## src/rtl/count_seq_ctrl.sv

```systemverilog
// rtl/count_seq_ctrl.sv - round-robin sweep sequencer driving a shared 4-bit up/down counter
module count_seq_ctrl #(
    parameter int W    = 4,
    parameter int NREQ = 2
) (
    input  logic              clk,
    input  logic              rst,
    input  logic [NREQ-1:0]   req_valid,
    input  logic [NREQ*W-1:0] req_start,
    input  logic [NREQ*W-1:0] req_target,
    input  logic [NREQ-1:0]   req_dir,
    output logic [NREQ-1:0]   req_ready,
    output logic [NREQ-1:0]   done,
    output logic              busy,
    output logic              gnt_id,
    input  logic [W-1:0]      count,
    output logic [W-1:0]      d_in,
    output logic              load,
    output logic              up_dn
);

    typedef enum logic [1:0] {IDLE, LOAD, RUN, DONE} state_t;

    state_t         state;
    logic           rr_ptr;
    logic           gnt_q;
    logic [W-1:0]   cap_start;
    logic [W-1:0]   cap_target;
    logic           cap_dir;

    logic           any_req;
    logic           grant;
    logic [W-1:0]   nxt;
    logic [W-1:0]   sel_start;
    logic [W-1:0]   sel_target;
    logic           sel_dir;

    // rr_ptr names the requester that wins a tie; the winner hands priority to the other
    always_comb begin
        any_req    = |req_valid;
        grant      = (req_valid == 2'b11) ? rr_ptr : req_valid[1];
        sel_start  = grant ? req_start[2*W-1:W]  : req_start[W-1:0];
        sel_target = grant ? req_target[2*W-1:W] : req_target[W-1:0];
        sel_dir    = grant ? req_dir[1] : req_dir[0];
        nxt        = cap_dir ? count + 1'b1 : count - 1'b1;
    end

    always_ff @(posedge clk) begin
        if (rst) begin
            state      <= IDLE;
            rr_ptr     <= 1'b0;
            gnt_q      <= 1'b0;
            cap_start  <= '0;
            cap_target <= '0;
            cap_dir    <= 1'b0;
        end else begin
            case (state)
                IDLE: begin
                    if (any_req) begin
                        gnt_q      <= grant;
                        rr_ptr     <= ~grant;
                        cap_start  <= sel_start;
                        cap_target <= sel_target;
                        cap_dir    <= sel_dir;
                        state      <= LOAD;
                    end
                end
                LOAD:    state <= (cap_start == cap_target) ? DONE : RUN;
                RUN:     if (nxt == cap_target) state <= DONE;
                DONE:    state <= IDLE;
                default: state <= IDLE;
            endcase
        end
    end

    // Outside RUN the counter is always loaded, so it holds its value while idle
    always_comb begin
        req_ready = '0;
        done      = '0;
        busy      = 1'b0;
        gnt_id    = 1'b0;
        d_in      = '0;
        load      = 1'b0;
        up_dn     = 1'b0;
        if (!rst) begin
            gnt_id = gnt_q;
            case (state)
                IDLE: begin
                    load = 1'b1;
                    d_in = count;
                    if (any_req) req_ready = grant ? 2'b10 : 2'b01;
                end
                LOAD: begin
                    busy = 1'b1;
                    load = 1'b1;
                    d_in = cap_start;
                end
                RUN: begin
                    busy  = 1'b1;
                    up_dn = cap_dir;
                end
                DONE: begin
                    busy = 1'b1;
                    load = 1'b1;
                    d_in = count;
                    done = gnt_q ? 2'b10 : 2'b01;
                end
                default: ;
            endcase
        end
    end

endmodule
```

## config.mk

```make
export PLATFORM = ihp-sg13g2
export DESIGN_NAME = count_seq_ctrl
export DESIGN_NICKNAME = d
export VERILOG_FILES = /design/src/rtl/count_seq_ctrl.sv
export SDC_FILE = /design/constraint.sdc
export NUM_CORES = 1
export LEC_CHECK = 0
export BUFFER_PORTS_ARGS = -buffer_cell sg13g2_buf_1
export CAP_MARGIN = 15
export CORE_MARGIN = 20
export CORE_UTILIZATION = 30
export CTS_BUF_LIST = sg13g2_buf_4
export DETAILED_ROUTE_END_ITERATION = 16
export GPL_TIMING_DRIVEN = 1
export PLACE_DENSITY = 0.6
export SLEW_MARGIN = 20
export SYNTH_ARGS = -nofsm -noshare
export SYNTH_HDL_FRONTEND = slang
export SYNTH_SLANG_ARGS = --single-unit
```

## constraint.sdc

```tcl
create_clock -name clk -period 1.84 [get_ports clk]
set_input_delay 0.368 -clock clk [delete_from_list [all_inputs] [get_ports clk]]
set_output_delay 0.368 -clock clk [all_outputs]
set_load 0.02 [all_outputs]
```

# Word level (Yosys, flattened, before mapping)
# Cells that the tools add are included.
[classes] n_addsub=2 n_eq_ne=8 mux=25 bitwise=1 reduce_logical=7
[op_table] op="$mux 2" count=9
[op_table] op="$mux 4" count=4
[op_table] op="$mux 1" count=10
[op_table] op="$eq 4x4->1" count=2
[op_table] op="$pmux 2 s4" count=1
[op_table] op="$pmux 4 s2" count=1
[op_table] op="$eq 2x2->1 const B" count=3
[op_table] op="$reduce_or 3->1" count=2
[op_table] op="$add 4x1->4 const B" count=1
[op_table] op="$ne 2x2->1 const B" count=2
[op_table] op="$reduce_and 2->1" count=2
[op_table] op="$reduce_or 2->1" count=2
[op_table] op="$sub 4x1->4 const B" count=1
[op_table] op="$eq 2x1->1 const B" count=1
[op_table] op="$logic_not 2->1" count=1
[op_table] op="$not 1->1" count=1
[totals] regBits=13 inputBits=26

# Longest topological paths before layout
# Gate-level depths: netlist of run 1.
[logic_depth] word_depth=6 mapped_depth=7 ltp_nobuf=5

# Worst setup path before layout of run 1
# No wires, ideal clock.
[synth_path] path_kind="input port to output port" from="input port rst" to="output port done[1]" t_arrival_ns=0.856 required_ns=1.472 setup_slack_ns=0.616 stages=3 path_buffers=1 path_cell_list="buf_2 > nor2b_1 > and2_1"
[synth_via] elab_chain_len=1
[synth_lines] item="start, declared" line_no="7" rtl="input logic rst,"
[synth_lines] item="$mux 2" line_no="85" rtl="if (!rst) begin"
[synth_lines] item="end, declared" line_no="13" rtl="output logic [NREQ-1:0] done,"
# Every way passes these cells.

# Worst setup path after layout of run 1
[layout_path] from="register state[1]" to="output port req_ready[1]"
[layout_via] elab_chain_len=3
[layout_lines] item="start, declared" line_no="24" rtl="state_t state;"
[layout_lines] item="start signal, assigned" line_no="68" rtl="LOAD: state <= (cap_start == cap_target) ? DONE : RUN;"
[layout_lines] item="$logic_not 2->1" line_no="87" rtl="case (state)"
[layout_lines] item="$mux 2" line_no="87"
[layout_lines] item="$mux 2" line_no="85"
[layout_lines] item="end, declared" line_no="12" rtl="output logic [NREQ-1:0] req_ready,"
# Every way passes these cells.

==> impl_metrics.csv, run 1 <==
group,metric,value,unit
worst_setup_path,critPathKind,"register to output pin",
finish,layout.cells.most_common_list,"sg13g2_buf_1 (41), sg13g2_nand2_1 (17), sg13g2_a22oi_1 (14)",
cts,worst_skew_pair.late_latency,0.17,ns
detailed_routing,vias_per_cell,5.558,
detailed_routing,first_iteration_detailed_routing_drc_count,57,
finish,design_area,2025,um^2
cts,cts-buffers-inserted,3,
run,cap_violations,0,
sta,timing.final.crit_share,79.03,%
sta,final-max-slew-violation-count,0,
cts,cts.sink_count,13,
cts,cts_buffer_depth,2,
detailed_routing,metal4WireLength,27,um
place,dp_hpwl,3.169,mm
sta,finalClockSkew,0.002202,ns
worst_setup_path,critical_path_arrival,1.09,ns
floorplan,placementRows,19,
sta,setup_tns_final,0,ns
finish,n_fill_cell,362,
cts,post-cts-setup-buffer-count,0,
cts,cts_hold_buf,0,
place,dpl_cell_area,1976,um^2
logic_synthesis,synth_flop_cell,"sg13g2_dfrbpq_1",
power_and_ir_drop,leakage_power_summed_over_all_cells,211.7,nW
cts,h-tree-depth,1,
place,final_weighted_congestion_in_routability_driven_placement,0.5303,
logic_synthesis,avgSynthCellArea,14.66,um^2
finish,antenna-diode-count,0,
detailed_routing,detailed_routing_wirelength_on_metal2,1.936,mm
sta,min_period,1.454,ns
detailed_routing,vias,917,
sta,worst_pin_slew,0.2108,ns
power_and_ir_drop,vdd_drop_max,5895,uV
power_and_ir_drop,pwr_density_cell,487.8,nW/um^2
logic_synthesis,post_synth_inst_count,114,
worst_setup_path,worstPathMaxFanout,6,
worst_setup_path,critical_path.startpoint_type,"register",
global_routing,first_global_vias,969,
place,io_buffers,37,
detailed_routing,first_pass_iters,4,
floorplan,taps_inserted,0,
run_status,outcome,"finished, final reports clean",
logic_synthesis,number_of_different_library_cells_in_the_post_synthesis_netlist,27,
detailed_routing,routed_wl,3.692,mm
hold_path,holdCritPathClass,"register to register",
sta,pins_over_their_fanout_limit,0,
global_routing,grt_pass1_wl,5.896,mm
global_routing,grt_antenna_before_repair,0,
global_routing,overflow,0,
sta,relSlewSlack,91.59,%
sta,hold_viol,0,
worst_setup_path,setup.worst_path.end_class,"output pin",
global_routing,grt_start_max_net_pins,9,
floorplan,die_area,13140,um^2
cts,post_cts_resize_count,0,
floorplan,floorplan.initialDensity,31.27,%
finish,most_common_cell_after_layout_fill_and_taps_aside,"sg13g2_buf_1",
cts,tritoncts,"built",
worst_setup_path,worst_ep_required_time,1.47,ns
sta,finalSetupViolCount,0,
detailed_routing,metal3_wirelength,1.728,mm
cts,clk_pin_slew_worst_paths,0.05,ns
cts,cts-root-buf,"sg13g2_buf_4",
sta,finalHoldWorstSlack,0.3226,ns
logic_synthesis,seq_area_frac_synth,38.12,%
logic_synthesis,synth_warnings,1,
detailed_routing,detail_route.drc_violations,0,
logic_synthesis,synth_area,1671,um^2
floorplan,die-width,114.6,um
finish,layout.nets,192,
detailed_routing,drt-wirelength-per-cell,22.38,um
sta,timing.fmax,687.7,MHz
finish,syn_to_final_growth,21.17,%
global_routing,grt.total_usage,4.065,%
logic_synthesis,ys_ff_latch,13,
detailed_routing,drtAntennaViolNets,0,
finish,post_route_cells_drive_above_1_share,3.636,%
floorplan,die_height,114.6,um
sta,grt_setup_unrepaired,"no",
floorplan,top_level_ports,38,
floorplan,design.core.area,5343,um^2
metrics by stage:
stage	power [W]	setup WS [ns]	std cells	utilization (%)
floorplan	0.0008117	0.6163	126	-
global placement	0.0008688	0.4589	161	36.98
detailed placement	0.0008769	0.4215	161	36.98
CTS	0.0009966	0.3589	165	37.89
global route	0.001050	0.2829	165	37.89
finish	0.0009877	0.3858	165	37.89
synth_stat cells (3+ instances only):
cell              n  area, um^2
sg13g2_inv_1      3       16.33
sg13g2_a22oi_1   14       151.9
sg13g2_nand2_1   17       123.4
sg13g2_mux2_1     4       72.58
sg13g2_xor2_1     5       72.58
sg13g2_nand2b_1   3       27.22
sg13g2_a21o_1     3       38.10
sg13g2_nor2b_1    6       54.43
sg13g2_dfrbpq_1  13       636.9
sg13g2_nor3_1     3       27.22
sg13g2_and3_1     3       38.10
sg13g2_a21oi_1    7       63.50
sg13g2_nor2_1     9       65.32
sg13g2_and2_1     3       27.22
report_power, final:
part / total, W / switching, W / internal (W)
sequential: 0.000523 / 0.0000447 / 0.000478
combinational: 0.000346 / 0.000189 / 0.000157
clock: 0.000119 / 0.0000570 / 0.0000617
path summary, 6_finish.rpt:
check | slack [ns] | cells after the start | start | endpoint
max | 0.39 | 4 | state[1] | req_ready[1]
min reg2reg | 0.32 | 1 | rr_ptr | rr_ptr
min | 0.32 | 1 | rr_ptr | rr_ptr
max reg2reg | 0.79 | 5 | cap_target[0] | state[0]
critical path, cell delays in order, from the launching register on:
cell,delay [ns]
sg13g2_dfrbpq_1,0.21
sg13g2_nor2_2,0.13
sg13g2_and3_1,0.21
sg13g2_nor2b_2,0.21
sg13g2_buf_1,0.16
state kept, by name (all words and copies together), names as in the netlist:
name        count
state           2
cap_dir         1
gnt_q           1
rr_ptr          1
cap_start       4
cap_target      4
per-layer routing:
metal / track usage, % / vias up / part of all wire (%)
Metal5: 0 / - / 0
Metal2: 9.786 / 408 / 52
Metal4: 0 / 0 / 0.73
Metal1: - / 499 / -
Metal3: 6.819 / 10 / 47
final cells by class:
class | count | area [um^2] | share of cell area, %
clock buffer | 3 | 43.55 | 2.151
clock inverter | 1 | 5.443 | 0.2688
inverter | 3 | 16.33 | 0.8065
multi-input combinational | 91 | 930.8 | 45.97
sequential | 13 | 636.9 | 31.45
tie | 13 | 94.35 | 4.659
timing repair buffer | 41 | 297.6 | 14.70
logic make-up (layout without fill, tap and decap cells):
group | Yosys count | in the layout | synth area share, %
flip-flops | 13 | 13 | 38.12
AO/OA/AOI/OAI | 28 | 28 | 18.00
other | 1 | 13 | 0.4344
buffers and inverters | 9 | 48 | 5.756
AND/OR/NAND/NOR | 52 | 52 | 27.26
multiplexers | 4 | 4 | 4.344
XOR/XNOR | 7 | 7 | 6.082
Note: power is estimated with default switching activity, not from simulation.
==> run 2, diff against run 1 <==
--- a/config.mk
+++ b/config.mk
@@ -5,6 +5,7 @@
 export SDC_FILE = /design/constraint.sdc
 export NUM_CORES = 1
 export LEC_CHECK = 0
+export ABC_AREA = 1
 export BUFFER_PORTS_ARGS = -buffer_cell sg13g2_buf_1
 export CAP_MARGIN = 15
 export CORE_MARGIN = 20
==> constraint.sdc (replaced) <==
create_clock -name clk -period 1.4 [get_ports clk]
set_input_delay 0.28 -clock clk [delete_from_list [all_inputs] [get_ports clk]]
set_output_delay 0.28 -clock clk [all_outputs]
set_load 0.02 [all_outputs]
==> run 2 against run 1 <==
  * Core utilization increased by 1.2 points
  * Via count is 5.1% higher
  * Clock power grew 34%
  * Area after synthesis is 2.0% higher
  * Critical endpoint is now d_in[2]
  * Largest cell class unchanged
==> impl_metrics.csv, run 2 <==
group,metric,value,unit
cts,tritoncts,"built",
logic_synthesis,synth_top_area_cell,"sg13g2_dfrbpq_1",
cts,cts-buffers-inserted,3,
detailed_routing,routed_wl,3.829,mm
hold_path,worstHoldEndpoint,"cap_target[1]",
power_and_ir_drop,intPower,0.0007968,W
sta,pins_over_their_fanout_limit,0,
power_and_ir_drop,clock_power_share,14.3,%
logic_synthesis,synth_flop_cell,"sg13g2_dfrbpq_1",
worst_setup_path,critPathKind,"register to output pin",
power_and_ir_drop,leakage_power_summed_over_all_cells,206.9,nW
sta,timing.final.crit_share,90.43,%
worst_setup_path,timing.critical_path.slowest_stage_cell,"sg13g2_dfrbpq_1",
power_and_ir_drop,seqPwrFrac,55.9,%
finish,largest_registers,"cap_start: 4 flops, cap_target: 4 flops, state: 2 flops",
place,final_weighted_congestion_in_routability_driven_placement,0.5283,
finish,design_area,2101,um^2
cts,post_cts_resize_count,0,
finish,syn_to_final_growth,23.32,%
detailed_routing,first_iteration_detailed_routing_drc_count,37,
finish,antenna-diode-count,0,
worst_setup_path,timing.critical_path.max_delay_family,"simple AND/OR/NAND/NOR gates",
place,dpl_cell_area,2050,um^2
cts,cts_hold_buf,0,
sta,hold_viol,0,
run,cap_violations,0,
finish,layout.cells.most_common_list,"sg13g2_buf_1 (43), sg13g2_nand2_1 (30), sg13g2_nor2_1 (20)",
worst_setup_path,worst_ep_required_time,1.12,ns
sta,min_period,1.266,ns
cts,h-tree-depth,1,
finish,post_route_cells_drive_above_1_share,4.663,%
detailed_routing,drt-wirelength-per-cell,19.84,um
hold_path,holdCritPathClass,"input pin to register",
floorplan,die_area,13310,um^2
logic_synthesis,synth_warnings,1,
logic_synthesis,synth_most_common_cell,"sg13g2_nand2_1",
logic_synthesis,synth_area,1704,um^2
sta,timing.fmax,789.9,MHz
logic_synthesis,number_of_different_library_cells_in_the_post_synthesis_netlist,24,
logic_synthesis,netlist_top_cells_count,"sg13g2_nand2_1 (30), sg13g2_nor2_1 (20), sg13g2_inv_1 (14), sg13g2_dfrbpq_1 (13)",
detailed_routing,vias,964,
hold_path,min_path_cells,3,
logic_synthesis,avgSynthCellArea,12.35,um^2
worst_setup_path,worst_r2r_path_depth,7,
detailed_routing,detail_route.drc_violations,0,
sta,worst_pin_slew,0.1598,ns
finish,multi_input_logic_area,907.2,um^2
worst_setup_path,cell_occurring_most_often_along_the_worst_timing_path,"sg13g2_nand2_1",
cts,cts_buffer_depth,2,
sta,relSlewSlack,93.63,%
worst_setup_path,worstPathMaxFanout,8,
finish,ff_latch_area,636.9,um^2
detailed_routing,metal3_wirelength,1.821,mm
global_routing,grt_start_max_net_pins,9,
cts,cts.sink_count,13,
finish,most_common_cell_after_layout_fill_and_taps_aside,"sg13g2_buf_1",
detailed_routing,dr.max_layer_used,"Metal3",
floorplan,placementRows,19,
place,io_buffers,37,
sta,final-max-slew-violation-count,0,
worst_setup_path,critical_path_arrival,0.99,ns
worst_setup_path,worstReg2RegStart,"state[1]",
worst_setup_path,critical_path.startpoint_type,"register",
cts,cts-root-buf,"sg13g2_buf_4",
global_routing,first_global_vias,1050,
global_routing,grt_pass1_wl,6.220,mm
place,dp_hpwl,3.362,mm
cts,worst_skew_pair.late_latency,0.17,ns
power_and_ir_drop,pwr_density_cell,533.5,nW/um^2
floorplan,die-width,115.4,um
logic_synthesis,ys_ff_latch,13,
detailed_routing,detailed_routing_wirelength_on_metal2,2.007,mm
cts,post-cts-setup-buffer-count,0,
sta,grt_setup_unrepaired,"no",
finish,n_fill_cell,373,
logic_synthesis,post_synth_inst_count,138,
floorplan,design.core.area,5378,um^2
global_routing,grt_antenna_before_repair,0,
finish,layout.nets,220,
logic_synthesis,synth_largest_type_area_fraction,37.39,%
worst_setup_path,setup.worst_path.end_class,"output pin",
power_and_ir_drop,net_load_switching_power,0.0003238,W
logic_synthesis,seq_area_frac_synth,37.39,%
hold_path,timing.hold.worst.start,"req_target[1]",
logic_synthesis,synth.top_cells.by_area,"sg13g2_dfrbpq_1 (37%), sg13g2_nand2_1 (13%), sg13g2_nor2_1 (8.5%)",
global_routing,overflow,0,
worst_setup_path,timing.critical_path.slowest_cell_delay,0.20,ns
detailed_routing,drtAntennaViolNets,0,
sta,finalClockSkew,0.001955,ns
run_status,outcome,"finished, final reports clean",
floorplan,floorplan.initialDensity,31.68,%
floorplan,die_height,115.4,um
power_and_ir_drop,vdd_drop_max,2064,uV
worst_setup_path,worst_r2r_endpoint,"cap_target[0]",
power_and_ir_drop,p_sw_share,28.89,%
floorplan,top_level_ports,38,
cts,clk_pin_slew_worst_paths,0.05,ns
power_and_ir_drop,comb_power_share,29.8,%
sta,setup_tns_final,0,ns
worst_setup_path,crit_chain,"buf_2 > nand2_1 > nand2b_1 > nand2_1 > a21oi_1 > buf_1",
worst_setup_path,critPathBufInv,2,
detailed_routing,metal4WireLength,0,um
floorplan,taps_inserted,0,
detailed_routing,vias_per_cell,4.995,
detailed_routing,first_pass_iters,4,
sta,finalSetupViolCount,0,
worst_setup_path,setup.reg_to_reg.worst_slack,0.39,ns
global_routing,grt.total_usage,4.125,%
==> run 2: cell count changes in the layout (fill, tap and decap cells not counted), sizes merged, moves of 3 or more <==
cell	delta
a21oi	+3
a22oi	-8
and3	-3
buf	+4
inv	+12
mux2	-4
nand2	+13
nand3	+8
nor2	+13
nor2b	-7
o21ai	+3
xor2	-5
==> run 2: metrics by stage <==
step	power, W	util [%]	setup slack, ns	cells	hold slack (ns)
after floorplan	0.0008865	-	0.2410	150	0.2828
after global placement	0.0009686	38.12	0.2522	189	0.2994
after detailed placement	0.0009692	38.12	0.2328	189	0.3046
after CTS	0.001132	39.04	0.06484	193	0.2513
after global routing	0.001198	39.07	0.02618	193	0.2476
final	0.001121	39.07	0.1340	193	0.2597
==> run 2: power groups by stage <==
stage | sequential (W) | combinational, W | clock [W]
6_report | 0.000626 | 0.000334 | 0.000160
5_1_grt | 0.000633 | 0.000384 | 0.000181
4_1_cts | 0.000627 | 0.000336 | 0.000169
3_5_place_dp | 0.000635 | 0.000335 | 0
3_3_place_gp | 0.000634 | 0.000335 | 0
2_1_floorplan | 0.000621 | 0.000266 | 0
==> run 2: cell type report <==
type,instances,area share [%]
tie cells,13,4.490
inverters,15,3.972
clock inverters,1,0.2591
repair buffers,45,15.72
clock buffers,3,2.073
multi-input cells,103,43.18
flip-flops and latches,13,30.31
==> run 2: kinds of logic (layout without fill, tap and decap cells) <==
kind of cell	Yosys count	after routing	share of synthesized area [%]
AO/OA/AOI/OAI	26	26	15.96
XOR/XNOR	3	3	2.556
buffers and inverters	21	64	8.947
flip-flops	13	13	37.39
other	1	13	0.4260
AND/OR/NAND/NOR	74	74	34.72
==> run 2: worst max path at each step <==
stage	start	endpoint	slack, ns	depth (start not counted)
2_1_floorplan	rst	up_dn	0.24	3
3_3_place_gp	req_valid[1]	req_ready[1]	0.25	6
3_5_place_dp	req_valid[1]	req_ready[1]	0.23	6
4_1_cts	state[0]	d_in[3]	0.06	6
5_1_grt	state[0]	d_in[0]	0.03	6
6_report	state[0]	d_in[2]	0.13	6
==> run 2: worst register-to-register path: stages, from the launching register on <==
cell and delay [ns]:
sg13g2_dfrbpq_1 0.23, sg13g2_nor2_2 0.09, sg13g2_o21ai_1 0.07, sg13g2_buf_1 0.19, sg13g2_inv_1 0.10, sg13g2_nor2_1 0.09, sg13g2_a221oi_1 0.06, sg13g2_nor2_1 0.06
==> run 2: per-layer routing <==
layer / vias to the layer above / GRT usage [%]
Metal2: 401 / 9.824
Metal1: 563 / -
Metal3: 0 / 7.008
Metal4: 0 / 0
Metal5: - / 0
==> run 3, diff against run 2 <==
--- a/config.mk
+++ b/config.mk
@@ -5,15 +5,14 @@
 export SDC_FILE = /design/constraint.sdc
 export NUM_CORES = 1
 export LEC_CHECK = 0
-export ABC_AREA = 1
 export BUFFER_PORTS_ARGS = -buffer_cell sg13g2_buf_1
 export CAP_MARGIN = 15
-export CORE_MARGIN = 20
-export CORE_UTILIZATION = 30
+export CORE_AREA = 20 20 83 86
 export CTS_BUF_LIST = sg13g2_buf_4
 export DETAILED_ROUTE_END_ITERATION = 16
+export DIE_AREA = 0 0 103 106
 export GPL_TIMING_DRIVEN = 1
-export PLACE_DENSITY = 0.6
+export PLACE_DENSITY = 0.78
 export SLEW_MARGIN = 20
 export SYNTH_ARGS = -nofsm -noshare
 export SYNTH_HDL_FRONTEND = slang
==> run 3 against run 2 <==
  * Flip-flop and latch count is the same
  * Setup slack lost 0.087 ns
  * Largest power group unchanged
  * Register-to-register slack lost 0.10 ns
  * Non-clock buffer count shrank 3
  * First-iteration DRC count grew 19%
  * Critical endpoint is now req_ready[1]
  * Critical path type unchanged
  * Sequential power grew 12%
  * Combinational power grew 35%
  * Clock-buffer cell count is the same
  * Largest cell class unchanged
  * Core utilization grew 15 points
==> impl_metrics.csv, run 3 (same netlist as run 1, synthesis figures left out) <==
group,metric,value,unit
worst_setup_path,critical_path.startpoint_type,"register",
place,dpl_cell_area,1978,um^2
place,dp_hpwl,3.255,mm
finish,antenna-diode-count,0,
cts,cts_hold_buf,0,
sta,min_period,1.353,ns
cts,h-tree-depth,1,
power_and_ir_drop,leakage_power_summed_over_all_cells,114.8,nW
sta,finalSetupViolCount,0,
sta,finalClockSkew,0.0003196,ns
floorplan,die-width,103,um
finish,multi_input_logic_area,930.8,um^2
worst_setup_path,worstPathMaxFanout,6,
sta,final-max-slew-violation-count,0,
worst_setup_path,critPathBufInv,1,
worst_setup_path,setup.worst_path.end_class,"output pin",
place,worst_case_setup_slack_after_placement,0.1821,ns
sta,hold_viol,0,
finish,largest_registers,"cap_start: 4 flops, cap_target: 4 flops, state: 2 flops",
global_routing,grt.total_usage,4.961,%
detailed_routing,first_iteration_detailed_routing_drc_count,44,
sta,pins_over_their_fanout_limit,0,
place,final_weighted_congestion_in_routability_driven_placement,0.5333,
finish,non_filler_instances,166,
sta,timing.final.crit_share,96.62,%
floorplan,die_height,106,um
worst_setup_path,critical_path_start,"state[0]",
worst_setup_path,worst_r2r_path_depth,6,
sta,timing.fmax,739.3,MHz
cts,tritoncts,"built",
worst_setup_path,critPathKind,"register to output pin",
sta,finalWorstSetupSlack,0.04734,ns
sta,grt_setup_unrepaired,"yes",
run_status,outcome,"finished, final reports clean",
place,placedCellCount,161,
global_routing,grt_antenna_before_repair,0,
finish,n_fill_cell,228,
global_routing,overflow,0,
detailed_routing,drtAntennaViolNets,0,
cts,cts-root-buf,"sg13g2_buf_4",
worst_setup_path,worst_ep_required_time,1.12,ns
cts,cts_buffer_depth,2,
power_and_ir_drop,vdd_drop_max,12320,uV
floorplan,top_level_ports,38,
finish,syn_to_final_growth,21.93,%
worst_setup_path,critical_path_arrival,1.07,ns
floorplan,placementRows,16,
finish,ff_latch_area,636.9,um^2
cts,worst_skew_pair.late_latency,0.17,ns
cts,cts-buffers-inserted,3,
finish,post_route_cells_drive_above_1_share,6.024,%
global_routing,first_global_vias,897,
sta,relSlewSlack,92.75,%
worst_setup_path,crit_chain,"nor2_2 > and3_2 > nor2b_2 > buf_2",
place,io_buffers,37,
finish,layout.nets,193,
cts,clk_pin_slew_worst_paths,0.05,ns
detailed_routing,routed_wl,3.841,mm
finish,design_area,2038,um^2
detailed_routing,drt-wirelength-per-cell,23.14,um
hold_path,min_path_cells,3,
finish,most_common_cell_after_layout_fill_and_taps_aside,"sg13g2_buf_1",
floorplan,floorplan.initialDensity,44.28,%
floorplan,taps_inserted,0,
global_routing,grt_start_max_net_pins,9,
worst_setup_path,timing.critical_path.max_delay_family,"simple AND/OR/NAND/NOR gates",
detailed_routing,vias,918,
global_routing,grt_pass1_wl,5.889,mm
finish,layout.cells.most_common_list,"sg13g2_buf_1 (39), sg13g2_nand2_1 (17), sg13g2_a22oi_1 (14)",
worst_setup_path,path_depth,4,
run,cap_violations,0,
worst_setup_path,worstReg2RegStart,"state[0]",
sta,worst_pin_slew,0.1817,ns
worst_setup_path,timing.critical_path.slowest_stage_cell,"sg13g2_dfrbpq_1",
sta,setup_tns_final,0,ns
power_and_ir_drop,pwr_density_cell,642.9,nW/um^2
detailed_routing,vias_per_cell,5.530,
detailed_routing,first_pass_iters,4,
floorplan,die_area,10920,um^2
cts,cts.sink_count,13,
hold_path,timing.hold.worst.start,"req_target[1]",
hold_path,holdCritPathClass,"input pin to register",
floorplan,design.core.area,3774,um^2
worst_setup_path,timing.critical_path.slowest_cell_delay,0.24,ns
detailed_routing,detail_route.drc_violations,0,
-- run 3: cell count changes in the layout (fill, tap and decap cells not counted), moves of 4 or more --
cell,delta
sg13g2_nand2_1,-13
sg13g2_inv_1,-11
sg13g2_nor2_1,-11
sg13g2_a22oi_1,+8
sg13g2_nand3_1,-8
sg13g2_nor2b_1,+5
sg13g2_xor2_1,+5
sg13g2_buf_1,-4
sg13g2_mux2_1,+4
-- run 3: worst paths after layout --
path,slack (ns),end
max,0.05,req_ready[1]
max reg2reg,0.29,cap_start[0]
min reg2reg,0.33,cap_start[3]
min,0.26,cap_target[1]
-- run 3: cell type report --
type                       count  share of cell area (%)
timing repair buffer          42                   15.23
clock inverter                 1                  0.2671
clock buffer                   3                   2.137
inverter                       3                  0.8014
tie                           13                   4.630
sequential                    13                   31.26
multi-input combinational     91                   45.68
-- run 3: through the flow --
step / power [W] / util [%] / hold WS, ns
finish: 0.001310 / 53.99 / 0.2579
global placement: 0.001134 / 52.40 / 0.3165
CTS: 0.001316 / 53.89 / 0.2520
floorplan: 0.001067 / - / 0.2913
detailed placement: 0.001152 / 52.40 / 0.3171
global route: 0.001380 / 53.99 / 0.2502
-- run 3: worst min-delay path: stages --
cell	delay, ns
sg13g2_buf_1	0.05
sg13g2_nand2_1	0.03
sg13g2_nand2_1	0.04
-- run 3: where the power goes --
part | switching [W] | internal [W]
registers | 0.0000708 | 0.000629
clock network | 0.0000769 | 0.0000812
logic | 0.000240 | 0.000212
-- run 3: layer usage --
| layer | GRT usage [%] | wire length (um) | up-vias |
|---|---|---|---|
| Metal4 | 0 | 113 | 0 |
| Metal1 | - | - | 501 |
| Metal3 | 6.550 | 1395 | 16 |
| Metal5 | 0 | 0 | - |
| Metal2 | 14.53 | 2332 | 401 |
-- run 3: timing repair --
action,CTS,global route
cloned,0,0
endpoints found under the setup margin,2,5
setup buffers,1,0
resized for setup,1,2
